[config.mk]
export PLATFORM = ihp-sg13g2
export DESIGN_NAME = clb_multi_ble
export DESIGN_NICKNAME = d
export VERILOG_FILES = /design/src/rtl/clb_multi_ble.sv
export SDC_FILE = /design/constraint.sdc
export NUM_CORES = 1
export LEC_CHECK = 0
export ABC_AREA = 1
export BUFFER_PORTS_ARGS = -buffer_cell sg13g2_buf_4
export CORE_ASPECT_RATIO = 1.1
export CORE_MARGIN = 20
export CORE_UTILIZATION = 49
export CTS_CLUSTER_DIAMETER = 50
export DETAILED_ROUTE_END_ITERATION = 10
export PLACE_DENSITY = 0.69
export SETUP_SLACK_MARGIN = 0.02
export SYNTH_ARGS = -nofsm -noshare
export SYNTH_HDL_FRONTEND = slang
export SYNTH_SLANG_ARGS = --single-unit
[constraint.sdc]
create_clock -name clb_clk -period 0.9 [get_ports clb_clk]
set_input_delay 0.09 -clock clb_clk [delete_from_list [all_inputs] [get_ports clb_clk]]
set_output_delay 0.09 -clock clb_clk [all_outputs]
set_load 0.03 [all_outputs]
[src/rtl/clb_multi_ble.sv]
// Multi-BLE configurable logic block: N K-input LUTs with optional output flip-flops,
// sharing one serial configuration chain with session bit counting and error flagging.
module clb_multi_ble #(
  parameter int K = 4,
  parameter int N = 2
) (
  input  logic           clb_clk,
  input  logic           clb_rst,
  input  logic           prog_en,
  input  logic           prog_in,
  output logic           prog_out,
  input  logic           clb_ce,
  input  logic [N*K-1:0] clb_input,
  output logic [N-1:0]   clb_output,
  output logic           cfg_done,
  output logic           cfg_err
);

  localparam int T  = 1 << K;
  localparam int W  = T + 1;
  localparam int L  = N * W;
  localparam int CW = $clog2(L + 1);
  localparam logic [CW-1:0] LCNT = CW'(L);

  logic [L-1:0]  r_cfg;
  logic [N-1:0]  r_ff;
  logic [CW-1:0] r_bitCnt;
  logic          r_cfgDone;
  logic          r_cfgErr;
  logic          r_progEnD;

  logic          w_sessStart;
  logic          w_sessEnd;
  logic [N-1:0]  w_lut;
  logic [N-1:0]  w_mode;

  assign w_sessStart = prog_en & ~r_progEnD;
  assign w_sessEnd   = ~prog_en & r_progEnD;

  // Serial chain: new bits enter at the top, cfg[0] is the bit about to leave.
  always_ff @(posedge clb_clk) begin
    if (clb_rst) begin
      r_cfg <= '0;
    end else if (prog_en) begin
      r_cfg <= {prog_in, r_cfg[L-1:1]};
    end
  end

  always_ff @(posedge clb_clk) begin
    if (clb_rst) begin
      r_progEnD <= 1'b0;
      r_bitCnt  <= '0;
      r_cfgDone <= 1'b0;
      r_cfgErr  <= 1'b0;
    end else begin
      r_progEnD <= prog_en;
      if (w_sessStart) begin
        r_bitCnt  <= CW'(1);
        r_cfgDone <= 1'b0;
        r_cfgErr  <= 1'b0;
      end else if (prog_en) begin
        // Counter saturates at L; any further bit marks the session over-length.
        if (r_bitCnt < LCNT) begin
          r_bitCnt <= r_bitCnt + CW'(1);
        end else begin
          r_cfgErr <= 1'b1;
        end
      end else if (w_sessEnd) begin
        r_cfgDone <= (r_bitCnt == LCNT) && !r_cfgErr;
      end
    end
  end

  for (genvar gi = 0; gi < N; gi++) begin : g_ble
    logic [T-1:0] w_truth;
    logic [K-1:0] w_sel;

    assign w_truth     = r_cfg[gi*W +: T];
    assign w_sel       = clb_input[gi*K +: K];
    assign w_lut[gi]   = w_truth[w_sel];
    assign w_mode[gi]  = r_cfg[gi*W + T];
  end

  // Flip-flops freeze while the chain is being shifted, so a reload keeps their state.
  always_ff @(posedge clb_clk) begin
    if (clb_rst) begin
      r_ff <= '0;
    end else if (clb_ce && !prog_en) begin
      r_ff <= w_lut;
    end
  end

  assign clb_output = prog_en ? '0 : ((w_mode & r_ff) | (~w_mode & w_lut));
  assign prog_out   = r_cfg[0];
  assign cfg_done   = r_cfgDone;
  assign cfg_err    = r_cfgErr;

endmodule

### Word-level counts from Yosys, hierarchy flattened

Cells that the tools add are included.

* bits in registers: 45
* bits of input ports: 13
* output and inout port bits: 5
* word-level logic and storage cells: 40

* add/subtract/negate cells: 1
* magnitude comparators: 3
* equality and inequality tests: 1
* muxes and demuxes: 8
* bitwise logic cells: 9
* reductions and logical operators: 11

Operators with widths (number)
* 4-bit by 5-bit < comparator with 1-bit output (second input constant): 2
* 1-bit binary-select mux with 4-bit select: 2
* 2-bit AND reduction: 4
* 6-bit by 1-bit adder with 6-bit output (second input constant): 1
* 6-bit equality test (second input constant): 1
* 6-bit < comparator (second input constant): 1
* 1-bit 2-to-1 mux: 5
* 2-bit AND: 2
* 2-bit nonzero test: 2
* 1-bit NOT: 3
* 1-bit AND: 2
* 1-bit logical AND: 2
* 1-bit zero test: 2
* 2-bit 2-to-1 mux: 1
* 2-bit NOT: 1
* 2-bit bitwise OR: 1
* 2-bit OR reduction: 1

### Logic depth before layout (Yosys ltp)

Gate-level depths: netlist of run 1.

* depth in word-level cells: 5
* mapped depth: 9
* gate-level depth less buffers: 9

### Worst setup path before layout of run 1

No wires, ideal clock.

* kind: reg-to-output
* from: register r_cfg[0]
* to: output clb_output[0]
* data arrival time: 0.779 ns
* required time: 0.810 ns
* slack: 0.031 ns
* stages on the path, launching flop included: 7
* buffers on the path: 0
* path through: dfrbpq_1 > nand2_1 > nand3_1 > nand3_1 > nand3b_1 > nand2_1 > a21oi_1

* word-level cells in the longest chain between the ends: 5

RTL lines
* start: declaration: RTL line 25 `logic [L-1:0] r_cfg;`
* start signal: assignment: RTL line 45 `r_cfg <= {prog_in, r_cfg[L-1:1]};`
* 1-bit binary-select mux with 4-bit select: RTL line 80 `assign w_lut[gi] = w_truth[w_sel];`
* 1-bit 2-to-1 mux (not written as such): RTL line 80
* 2-bit AND: RTL line 93 `assign clb_output = prog_en ? '0 : ((w_mode & r_ff) | (~w_mode & w_lut));`
* 2-bit bitwise OR: RTL line 93
* 2-bit 2-to-1 mux: RTL line 93
* end: declaration: RTL line 14 `output logic [N-1:0] clb_output,`

Every way passes these cells. The select of a mux whose other input is x is not followed.

### Final worst setup path of run 1

* from: register r_cfg[22]
* to: output clb_output[1]

Same word-level chain as after synthesis.

==> results.py, run 1 <==
metrics = {
    "timing": {
        "setup_violations": 2,
        "relSlewSlack": 0.938,
        "max_freq_mhz": 933,
        "hold_viol_final": 0,
        "drv_fanout": 0,
        "tns_ps": -275,
        "rsz0062_at_grt": "true",
        "fin_skew_ps": 4.71,
        "post-route-min-period_ps": 1070,
        "slew_violations": 0,
        "finalCritPeriodShare": 1.19,
        "holdWs_ps": 61.2,
        "worst_pin_slew_ps": 156,
        "fin_ws_ps": -171,
    },
    "clocking": {
        "numCtsBuffers": 9,
        "insertion_delay_ps": 230,
        "clk_pin_slew_ps": 40,
        "cts_tree": "built",
        "clock_path_buffers": 2,
        "htreeDepth": 3,
        "cts_root_buf": "buf_4",
        "cts.sink_count": 45,
    },
    "setup_path": {
        "crit_slowest_cell": "dfrbpq_1",
        "worst_r2r_endpoint": "r_ff[1]",
        "cpLargestDelayFamily": "simple AND/OR/NAND/NOR gates",
        "endpoint": "clb_output[1]",
        "path_buf_inv": 2,
        "startpoint": "r_cfg[22]",
        "cp_cell_sequence": "inv_1 -> nand2_2 -> nand3_1 -> nand3_1 -> nand3_1 -> nand2_2 -> nand2_2 -> nand2_2 -> buf_8",
        "r2r_start": "r_cfg[22]",
        "r2r_setup_slack_ps": 30,
        "setup.worst_path.end_class": "output port",
        "max_stage_delay_ps": 190,
        "startpoint_type": "register",
        "cp.required_ps": 810,
        "ff2ff_path_depth": 9,
        "cp_max_fo": 2,
        "worstPathArrival_ps": 980,
        "path_class": "reg2out",
        "critPathMostFrequentCell": "nand2_2",
        "cp.depth": 9,
    },
    "die": {
        "start_util": 0.520,
        "die_x_um": 127,
        "die_y_um": 136,
        "ios": 18,
        "rows": 24,
        "core_region_area_um2": 7840,
        "fp.dieArea_um2": 17200,
        "num_tap_cells": 0,
    },
    "finish": {
        "final_cell_mix": "45 x tiehi, 41 x a21oi_1, 41 x buf_1",
        "n_antenna_cell": 0,
        "syn_to_final_growth_pct": 27.8,
        "final_common_cell": "tiehi",
        "fillers": 424,
        "instances_no_fill": 381,
        "layout-drive-gt1-share": 0.231,
        "nets": 393,
    },
    "synthesis": {
        "synth_cells": 269,
        "synthesis.area_um2": 4080,
        "synth_cell_type_count": 27,
        "syn_area_per_cell_um2": 15.1,
        "yosysTopAreaCell": "dfrbpq_1",
        "yosysWarnings": 1,
        "synth_top_area_frac": 0.541,
        "synth_comb_area_leader": "compound AO/OA/AOI/OAI gates",
        "yosysSeqAreaShare": 0.541,
        "synth-simple-area-share": 0.182,
        "synth_area_leaders": "dfrbpq_1 54%, a21oi_1 9.8%, o21ai_1 8.2%",
        "synth-main-ff-cell": "dfrbpq_1",
        "synthMuxAreaShare": 0,
        "ys_seq_elements": 45,
        "yosys.area_share.xor_xnor": 0.00356,
        "synth_compound_area_frac": 0.184,
    },
    "pwr": {
        "switchingPower_uw": 714,
        "pwr_density_cell_nw_per_um2": 786,
        "p_int_mw": 3.38,
        "seq_power_share": 0.701,
        "clkPwrFrac": 0.201,
        "leakage_nw": 187,
        "switching_share": 0.174,
        "p_comb_frac": 0.097,
        "irDropWorstVdd_mv": 6.87,
    },
    "detailed_routing": {
        "drtPass1Iterations": 4,
        "metal3_wirelength_um": 2760,
        "drc": 0,
        "post_drt_via_cell_ratio": 5.19,
        "vias": 1979,
        "wl_metal2_um": 3910,
        "ant_nets": 0,
        "wirelength_um": 6830,
        "wl_metal4_um": 154,
        "wl_per_cell_um": 17.9,
        "dr.first_iter.drc_count": 76,
    },
    "status": {
        "violations": "negative setup slack",
        "outcome": "complete, but fails checks",
    },
    "grt": {
        "grt_pass1_wl_um": 11000,
        "grt_pass1_vias": 1941,
        "antenna_found_initial": 0,
        "grt_usage": 0.0564,
        "overflow": 0,
        "grt_max_degree": 9,
    },
    "place": {
        "port_buffers": 17,
        "gp_congestion": 0.474,
        "dp.cells": 350,
        "dp_hpwl_um": 5030,
    },
    "job": {
        "cap_violations": 0,
    },
    "hold_path": {
        "min_path_type": "in2reg",
    },
}
-- per-layer routing --
layer | share of wire | global-route usage
Metal5 | 0 | 0
Metal4 | 0.023 | 0
Metal3 | 0.40 | 0.0811
Metal2 | 0.57 | 0.154
-- worst reg2reg max path: cells and delay by family, from the launching register on --
family / cells / stage delay, ps
AND/OR/NAND/NOR: 7 / 420
buffers and inverters: 2 / 140
flip-flops: 1 / 190
-- logic make-up (layout without fill, tap and decap cells) --
logic type,Yosys count,in the layout
compound gates,82,82
other cells,1,45
xor+xnor,1,1
simple gates,88,88
buf+inv,52,120
flops,45,45
-- sequential cells by signal, indices dropped and copies added (netlist names) --
signal,count
r_ff,2
r_progEnD,1
r_cfg,34
cfg_done,1
cfg_err,1
r_bitCnt,6
-- through the flow --
stage	total power, mW	area (µm²)	worst slack (ps)	util
floorplan	3.10	4390	30.7	-
global placement	3.23	4780	-19.0	0.609
detailed placement	3.23	4780	-30.7	0.609
CTS	4.09	5050	-164	0.645
global route	4.24	5210	-248	0.665
finish	4.09	5210	-171	0.665
-- what timing repair did --
action,CTS,global route
endpoints found under the setup margin,3,20
setup buffers,7,18
pin swaps,4,10
endpoints found under the hold margin,2,0
gates resized for setup,19,26
hold buffers,1,0
-- layout make-up --
| type | count | area, µm² | area share |
|---|---|---|---|
| flip-flops and latches | 45 | 2240 | 0.429 |
| multi-input cells | 171 | 1570 | 0.302 |
| repair buffers | 69 | 689 | 0.132 |
| tie cells | 45 | 327 | 0.0627 |
| inverters | 39 | 236 | 0.0453 |
| clock buffers | 9 | 131 | 0.0251 |
| clock inverters | 3 | 16.3 | 0.00313 |
-- synth_stat cells (all sizes together), types with 2 or more instances --
master	number
inv	39
nor2b	4
o21ai	37
dfrbpq	45
nand2	41
nand3	23
a21oi	45
nand4	2
buf	13
nor3	5
nor2	9
-- how the worst min path moves through the flow --
| stage | startpoint | endpoint | slack (ps) | depth (start not counted) |
|---|---|---|---|---|
| after floorplan | clb_rst | r_bitCnt[0] | 140 | 1 |
| after CTS | prog_in | r_cfg[33] | 40 | 3 |
| after detailed placement | clb_rst | r_bitCnt[0] | 240 | 2 |
| final | prog_in | r_cfg[33] | 60 | 3 |
| after global routing | prog_in | r_cfg[33] | 50 | 3 |
| after global placement | clb_rst | r_bitCnt[0] | 240 | 2 |
-- power groups by stage --
stage               registers (mW)  logic (mW)  clock network, mW
global placement              2.89       0.338                  0
CTS                           2.86       0.377              0.851
floorplan                     2.88       0.221                  0
global route                  2.87       0.448              0.921
finish                        2.87       0.399              0.823
detailed placement            2.89       0.345                  0
(Power assumes the default switching activity.)
==> inputs of run 2 (changes only) <==
==> constraint.sdc (replaced) <==
create_clock -name clb_clk -period 0.9 [get_ports clb_clk]
set_input_delay 0.09 -clock clb_clk [delete_from_list [all_inputs] [get_ports clb_clk]]
set_output_delay 0.09 -clock clb_clk [all_outputs]
set_load 0.05 [all_outputs]
==> results.py, run 2 (synthesis results as in run 1) <==
metrics = {
    "finish": {
        "final_common_cell": "tiehi",
        "finish.utilization": 0.663,
        "syn_to_final_growth_pct": 27.4,
        "n_antenna_cell": 0,
        "regMostFlops": "r_cfg",
        "nets": 387,
        "instances_no_fill": 375,
        "layout-drive-gt1-share": 0.237,
        "finalInstanceArea_um2": 5190,
        "fillers": 411,
        "top_regs": "r_cfg x34, r_bitCnt x6, r_ff x2",
        "largest_reg_flops": 34,
        "final_cell_mix": "45 x tiehi, 41 x a21oi_1, 37 x o21ai_1",
    },
    "setup_path": {
        "startpoint_type": "register",
        "worst_r2r_endpoint": "r_bitCnt[5]",
        "ff2ff_path_depth": 7,
        "r2r_start": "r_bitCnt[5]",
        "startpoint": "r_cfg[27]",
        "path_class": "reg2out",
        "setup.worst_path.end_class": "output port",
        "r2r_setup_slack_ps": 60,
        "cp_max_fo": 2,
        "worstPathArrival_ps": 980,
        "cp.required_ps": 810,
    },
    "status": {
        "outcome": "complete, but fails checks",
        "violations": "negative setup slack",
    },
    "detailed_routing": {
        "wirelength_um": 6720,
        "post_drt_via_cell_ratio": 5.22,
        "ant_nets": 0,
        "wl_per_cell_um": 17.9,
        "drc": 0,
        "drtPass1Iterations": 4,
        "dr.first_iter.drc_count": 172,
        "vias": 1957,
    },
    "place": {
        "dp_hpwl_um": 5030,
        "dpl_cell_area_um2": 4800,
        "gp_congestion": 0.469,
        "dp.cells": 349,
        "port_buffers": 17,
    },
    "timing": {
        "worst_pin_slew_ps": 160,
        "finalCritPeriodShare": 1.19,
        "slew_violations": 0,
        "drv_fanout": 0,
        "relSlewSlack": 0.936,
        "fin_skew_ps": 7.24,
        "tns_ps": -278,
        "post-route-min-period_ps": 1070,
        "hold_viol_final": 0,
        "max_freq_mhz": 937,
        "rsz0062_at_grt": "true",
        "setup_violations": 2,
        "fin_ws_ps": -167,
    },
    "die": {
        "fp.dieArea_um2": 17200,
        "die_y_um": 136,
        "rows": 24,
        "core_region_area_um2": 7840,
        "start_util": 0.520,
        "ios": 18,
        "die_x_um": 127,
        "num_tap_cells": 0,
    },
    "pwr": {
        "irDropWorstVdd_mv": 8.41,
        "p_int_mw": 3.38,
        "switchingPower_uw": 711,
        "leakage_nw": 191,
        "p_comb_frac": 0.097,
        "p_total_mw": 4.09,
        "seq_power_share": 0.703,
        "pwr_density_cell_nw_per_um2": 787,
        "clkPwrFrac": 0.200,
        "switching_share": 0.174,
    },
    "clocking": {
        "numCtsBuffers": 9,
        "cts.sink_count": 45,
        "cts_tree": "built",
        "clk_pin_slew_ps": 50,
        "htreeDepth": 3,
        "cts_root_buf": "buf_4",
        "clock_path_buffers": 2,
        "insertion_delay_ps": 230,
    },
    "grt": {
        "overflow": 0,
        "grt_max_degree": 9,
        "grt_pass1_wl_um": 10900,
        "grt_pass1_vias": 1984,
        "grt_usage": 0.0567,
        "antenna_found_initial": 0,
    },
    "hold_path": {
        "min_path_type": "in2reg",
        "hold_depth": 3,
        "worstHoldStart": "prog_in",
        "min_to": "r_cfg[33]",
    },
    "job": {
        "cap_violations": 0,
    },
}
-- run 2: worst max-delay path by stage --
stage,end,slack (ps),cells after the start
6_report,clb_output[1],-170,9
5_1_grt,clb_output[1],-260,9
4_1_cts,clb_output[1],-180,9
3_5_place_dp,clb_output[1],-30,10
3_3_place_gp,clb_output[1],-20,10
2_1_floorplan,clb_output[0],50,6
-- run 2: what timing repair did --
| action | 4_1_cts | 5_1_grt |
|---|---|---|
| setup buffers | 11 | 5 |
| setup endpoints to repair | 3 | 8 |
| hold buffers | 1 | 1 |
| hold endpoints to repair | 2 | 1 |
| resized for setup | 14 | 29 |
| pin swaps | 5 | 16 |
-- run 2: final cells by class --
cell class / instances / area, µm² / share of cell area
clock inverter: 3 / 16.3 / 0.00314
multi-input combinational: 171 / 1570 / 0.302
inverter: 39 / 241 / 0.0465
sequential: 45 / 2240 / 0.431
timing repair buffer: 63 / 673 / 0.130
clock buffer: 9 / 131 / 0.0252
tie: 45 / 327 / 0.0629
-- run 2: critical path: stages, from the launching register on --
cell and delay (ps):
dfrbpq_1 190, inv_2 30, o21ai_1 90, nand2_1 60, nand2_1 40, nand3_1 80
nand2_2 60, nand2_2 50, nand2_2 50, buf_8 90
-- run 2: stage by stage --
stage | hold slack [ps] | setup slack [ps]
after floorplan | 143 | 45.7
after global placement | 238 | -16.5
after detailed placement | 239 | -33.3
after CTS | 0.257 | -181
after global routing | 44.9 | -257
final | 56.8 | -167
-- run 2: power by group through the flow --
stage | sequential, mW | clock [mW] | combinational, mW
after floorplan | 2.89 | 0 | 0.228
after global placement | 2.89 | 0 | 0.347
after detailed placement | 2.89 | 0 | 0.353
after CTS | 2.86 | 0.855 | 0.389
after global routing | 2.88 | 0.924 | 0.447
final | 2.87 | 0.818 | 0.397
-- run 2: routing by layer --
metal / part of all wire / wire length [µm] / GRT usage / vias to the layer above
Metal1: - / - / - / 1088
Metal2: 0.57 / 3830 / 0.154 / 829
Metal3: 0.41 / 2730 / 0.0825 / 40
Metal4: 0.024 / 161 / 0 / 0
Metal5: 0 / 0 / 0 / -
==> inputs of run 3 (changes only) <==
==> constraint.sdc (replaced) <==
create_clock -name clb_clk -period 0.9 [get_ports clb_clk]
set_input_delay 0.135 -clock clb_clk [delete_from_list [all_inputs] [get_ports clb_clk]]
set_output_delay 0.135 -clock clb_clk [all_outputs]
set_load 0.05 [all_outputs]
==> results.py, run 3 (synthesis results as in run 1) <==
metrics = {
    "die": {
        "die_y_um": 136,
        "start_util": 0.520,
        "ios": 18,
        "fp.dieArea_um2": 17200,
        "die_x_um": 127,
        "core_region_area_um2": 7840,
        "rows": 24,
        "num_tap_cells": 0,
    },
    "timing": {
        "holdWs_ps": 54.0,
        "finalCritPeriodShare": 1.24,
        "rsz0062_at_grt": "true",
        "worst_pin_slew_ps": 181,
        "fin_skew_ps": 5.57,
        "tns_ps": -662,
        "post-route-min-period_ps": 1120,
        "hold_viol_final": 0,
        "fin_ws_ps": -220,
        "relSlewSlack": 0.928,
        "max_freq_mhz": 893,
        "slew_violations": 0,
        "drv_fanout": 0,
        "setup_violations": 4,
    },
    "setup_path": {
        "path_class": "reg2out",
        "endpoint": "clb_output[1]",
        "cp_cell_sequence": "inv_2 -> nand2_2 -> nand3_1 -> nand3_1 -> nand3_1 -> nand2_2 -> nand2_2 -> nand2_2 -> buf_8",
        "r2r_start": "r_cfg[20]",
        "worst_r2r_endpoint": "r_cfg[19]",
        "startpoint_type": "register",
        "cp.required_ps": 760,
        "r2r_setup_slack_ps": -160,
        "cp_max_fo": 2,
        "startpoint": "r_cfg[18]",
        "worstPathArrival_ps": 980,
        "ff2ff_path_depth": 12,
        "crit_slowest_cell": "dfrbpq_2",
        "max_stage_delay_ps": 200,
        "critPathMostFrequentCell": "nand2_2",
        "setup.worst_path.end_class": "output port",
    },
    "pwr": {
        "seq_power_share": 0.694,
        "irDropWorstVdd_mv": 6.51,
        "leakage_nw": 178,
        "clkPwrFrac": 0.197,
        "p_int_mw": 3.40,
        "switching_share": 0.176,
        "p_comb_frac": 0.109,
        "switchingPower_uw": 730,
        "p_total_mw": 4.13,
        "pwr_density_cell_nw_per_um2": 763,
    },
    "grt": {
        "grt_pass1_vias": 2121,
        "grt_pass1_wl_um": 12000,
        "grt_max_degree": 9,
        "grt_usage": 0.0624,
        "antenna_found_initial": 0,
        "overflow": 0,
    },
    "finish": {
        "multi_input_comb_area_um2": 1610,
        "finish.utilization": 0.691,
        "n_antenna_cell": 0,
        "regMostFlops": "r_cfg",
        "syn_to_final_growth_pct": 32.9,
        "largest_reg_flops": 34,
        "nets": 414,
        "fillers": 408,
        "top_regs": "r_cfg x34, r_bitCnt x6, r_ff x2",
        "final_common_cell": "buf_1",
        "register_area_um2": 2230,
        "final_cell_mix": "57 x buf_1, 45 x tiehi, 40 x a21oi_1",
        "layout-drive-gt1-share": 0.246,
    },
    "place": {
        "port_buffers": 17,
        "gp_congestion": 0.477,
        "dp_hpwl_um": 5300,
    },
    "detailed_routing": {
        "drtPass1Iterations": 4,
        "wl_per_cell_um": 17.7,
        "wirelength_um": 7130,
        "dr.first_iter.drc_count": 89,
        "post_drt_via_cell_ratio": 5.11,
        "drc": 0,
        "ant_nets": 0,
        "vias": 2053,
    },
    "clocking": {
        "cts_tree": "built",
        "clock_path_buffers": 2,
        "cts.sink_count": 45,
        "clk_pin_slew_ps": 50,
        "insertion_delay_ps": 230,
        "holdBufCountCts": 0,
        "htreeDepth": 3,
        "cts_root_buf": "buf_4",
        "numCtsBuffers": 9,
    },
    "status": {
        "violations": "negative setup slack",
        "outcome": "complete, but fails checks",
    },
    "hold_path": {
        "min_path_type": "in2reg",
    },
    "job": {
        "cap_violations": 0,
    },
}
run 3: cell types whose count changed in the layout (fill, tap and decap cells not counted), moves of 2 or more:
cell / change
buf_1: +25
nand2_1: -11
nand2_2: +11
dfrbpq_1: +4
dfrbpq_2: -4
buf_2: +3
dlygate4sd3_1: -2
inv_2: -2
run 3: repair_timing:
| item | CTS | global route |
|---|---|---|
| setup buffers | 29 | 5 |
| setup endpoints to repair | 4 | 7 |
| pin swaps | 15 | 9 |
| resized for setup | 35 | 18 |
run 3: through the flow:
stage | cells | setup WS [ps] | area (µm²)
after global placement | 366 | -138 | 4930
after floorplan | 313 | 5.03 | 4410
final | 402 | -220 | 5420
after global routing | 402 | -312 | 5420
after CTS | 407 | -220 | 5410
after detailed placement | 366 | -154 | 4930
run 3: worst max-delay path, delay by kind of cell (launching register included):
family | cells | cell delay [ps]
buf+inv | 2 | 130
flops | 1 | 200
simple gates | 7 | 440
run 3: worst min-delay path by stage:
stage	from	to	slack, ps	depth (start not counted)
floorplan	clb_rst	r_bitCnt[0]	190	1
global placement	cfg_err	cfg_err	290	2
detailed placement	clb_rst	r_progEnD	290	2
CTS	clb_rst	r_progEnD	50	2
global route	clb_rst	r_progEnD	40	2
finish	clb_rst	r_progEnD	50	2
run 3: power groups by stage:
stage                     Clock, mW  Combinational, mW  Sequential [mW]
after CTS                     0.842              0.447             2.86
after floorplan                   0              0.230             2.89
after global placement            0              0.378             2.89
final                         0.814              0.449             2.87
after global routing          0.918              0.504             2.87
after detailed placement          0              0.383             2.89
run 3: layer usage:
layer | vias up | GRT usage | routed length, µm | share of wire
Metal5 | - | 0 | 0 | 0
Metal4 | 0 | 0 | 295 | 0.041
Metal3 | 42 | 0.0871 | 2850 | 0.40
Metal2 | 867 | 0.174 | 3990 | 0.56
Metal1 | 1144 | - | - | -
run 3: final cells by class:
| cell class | instances | share of cell area |
|---|---|---|
| clock inverters | 3 | 0.00302 |
| inverters | 39 | 0.0449 |
| tie cells | 45 | 0.0603 |
| repair buffers | 90 | 0.159 |
| multi-input cells | 171 | 0.296 |
| flip-flops and latches | 45 | 0.412 |
| clock buffers | 9 | 0.0241 |
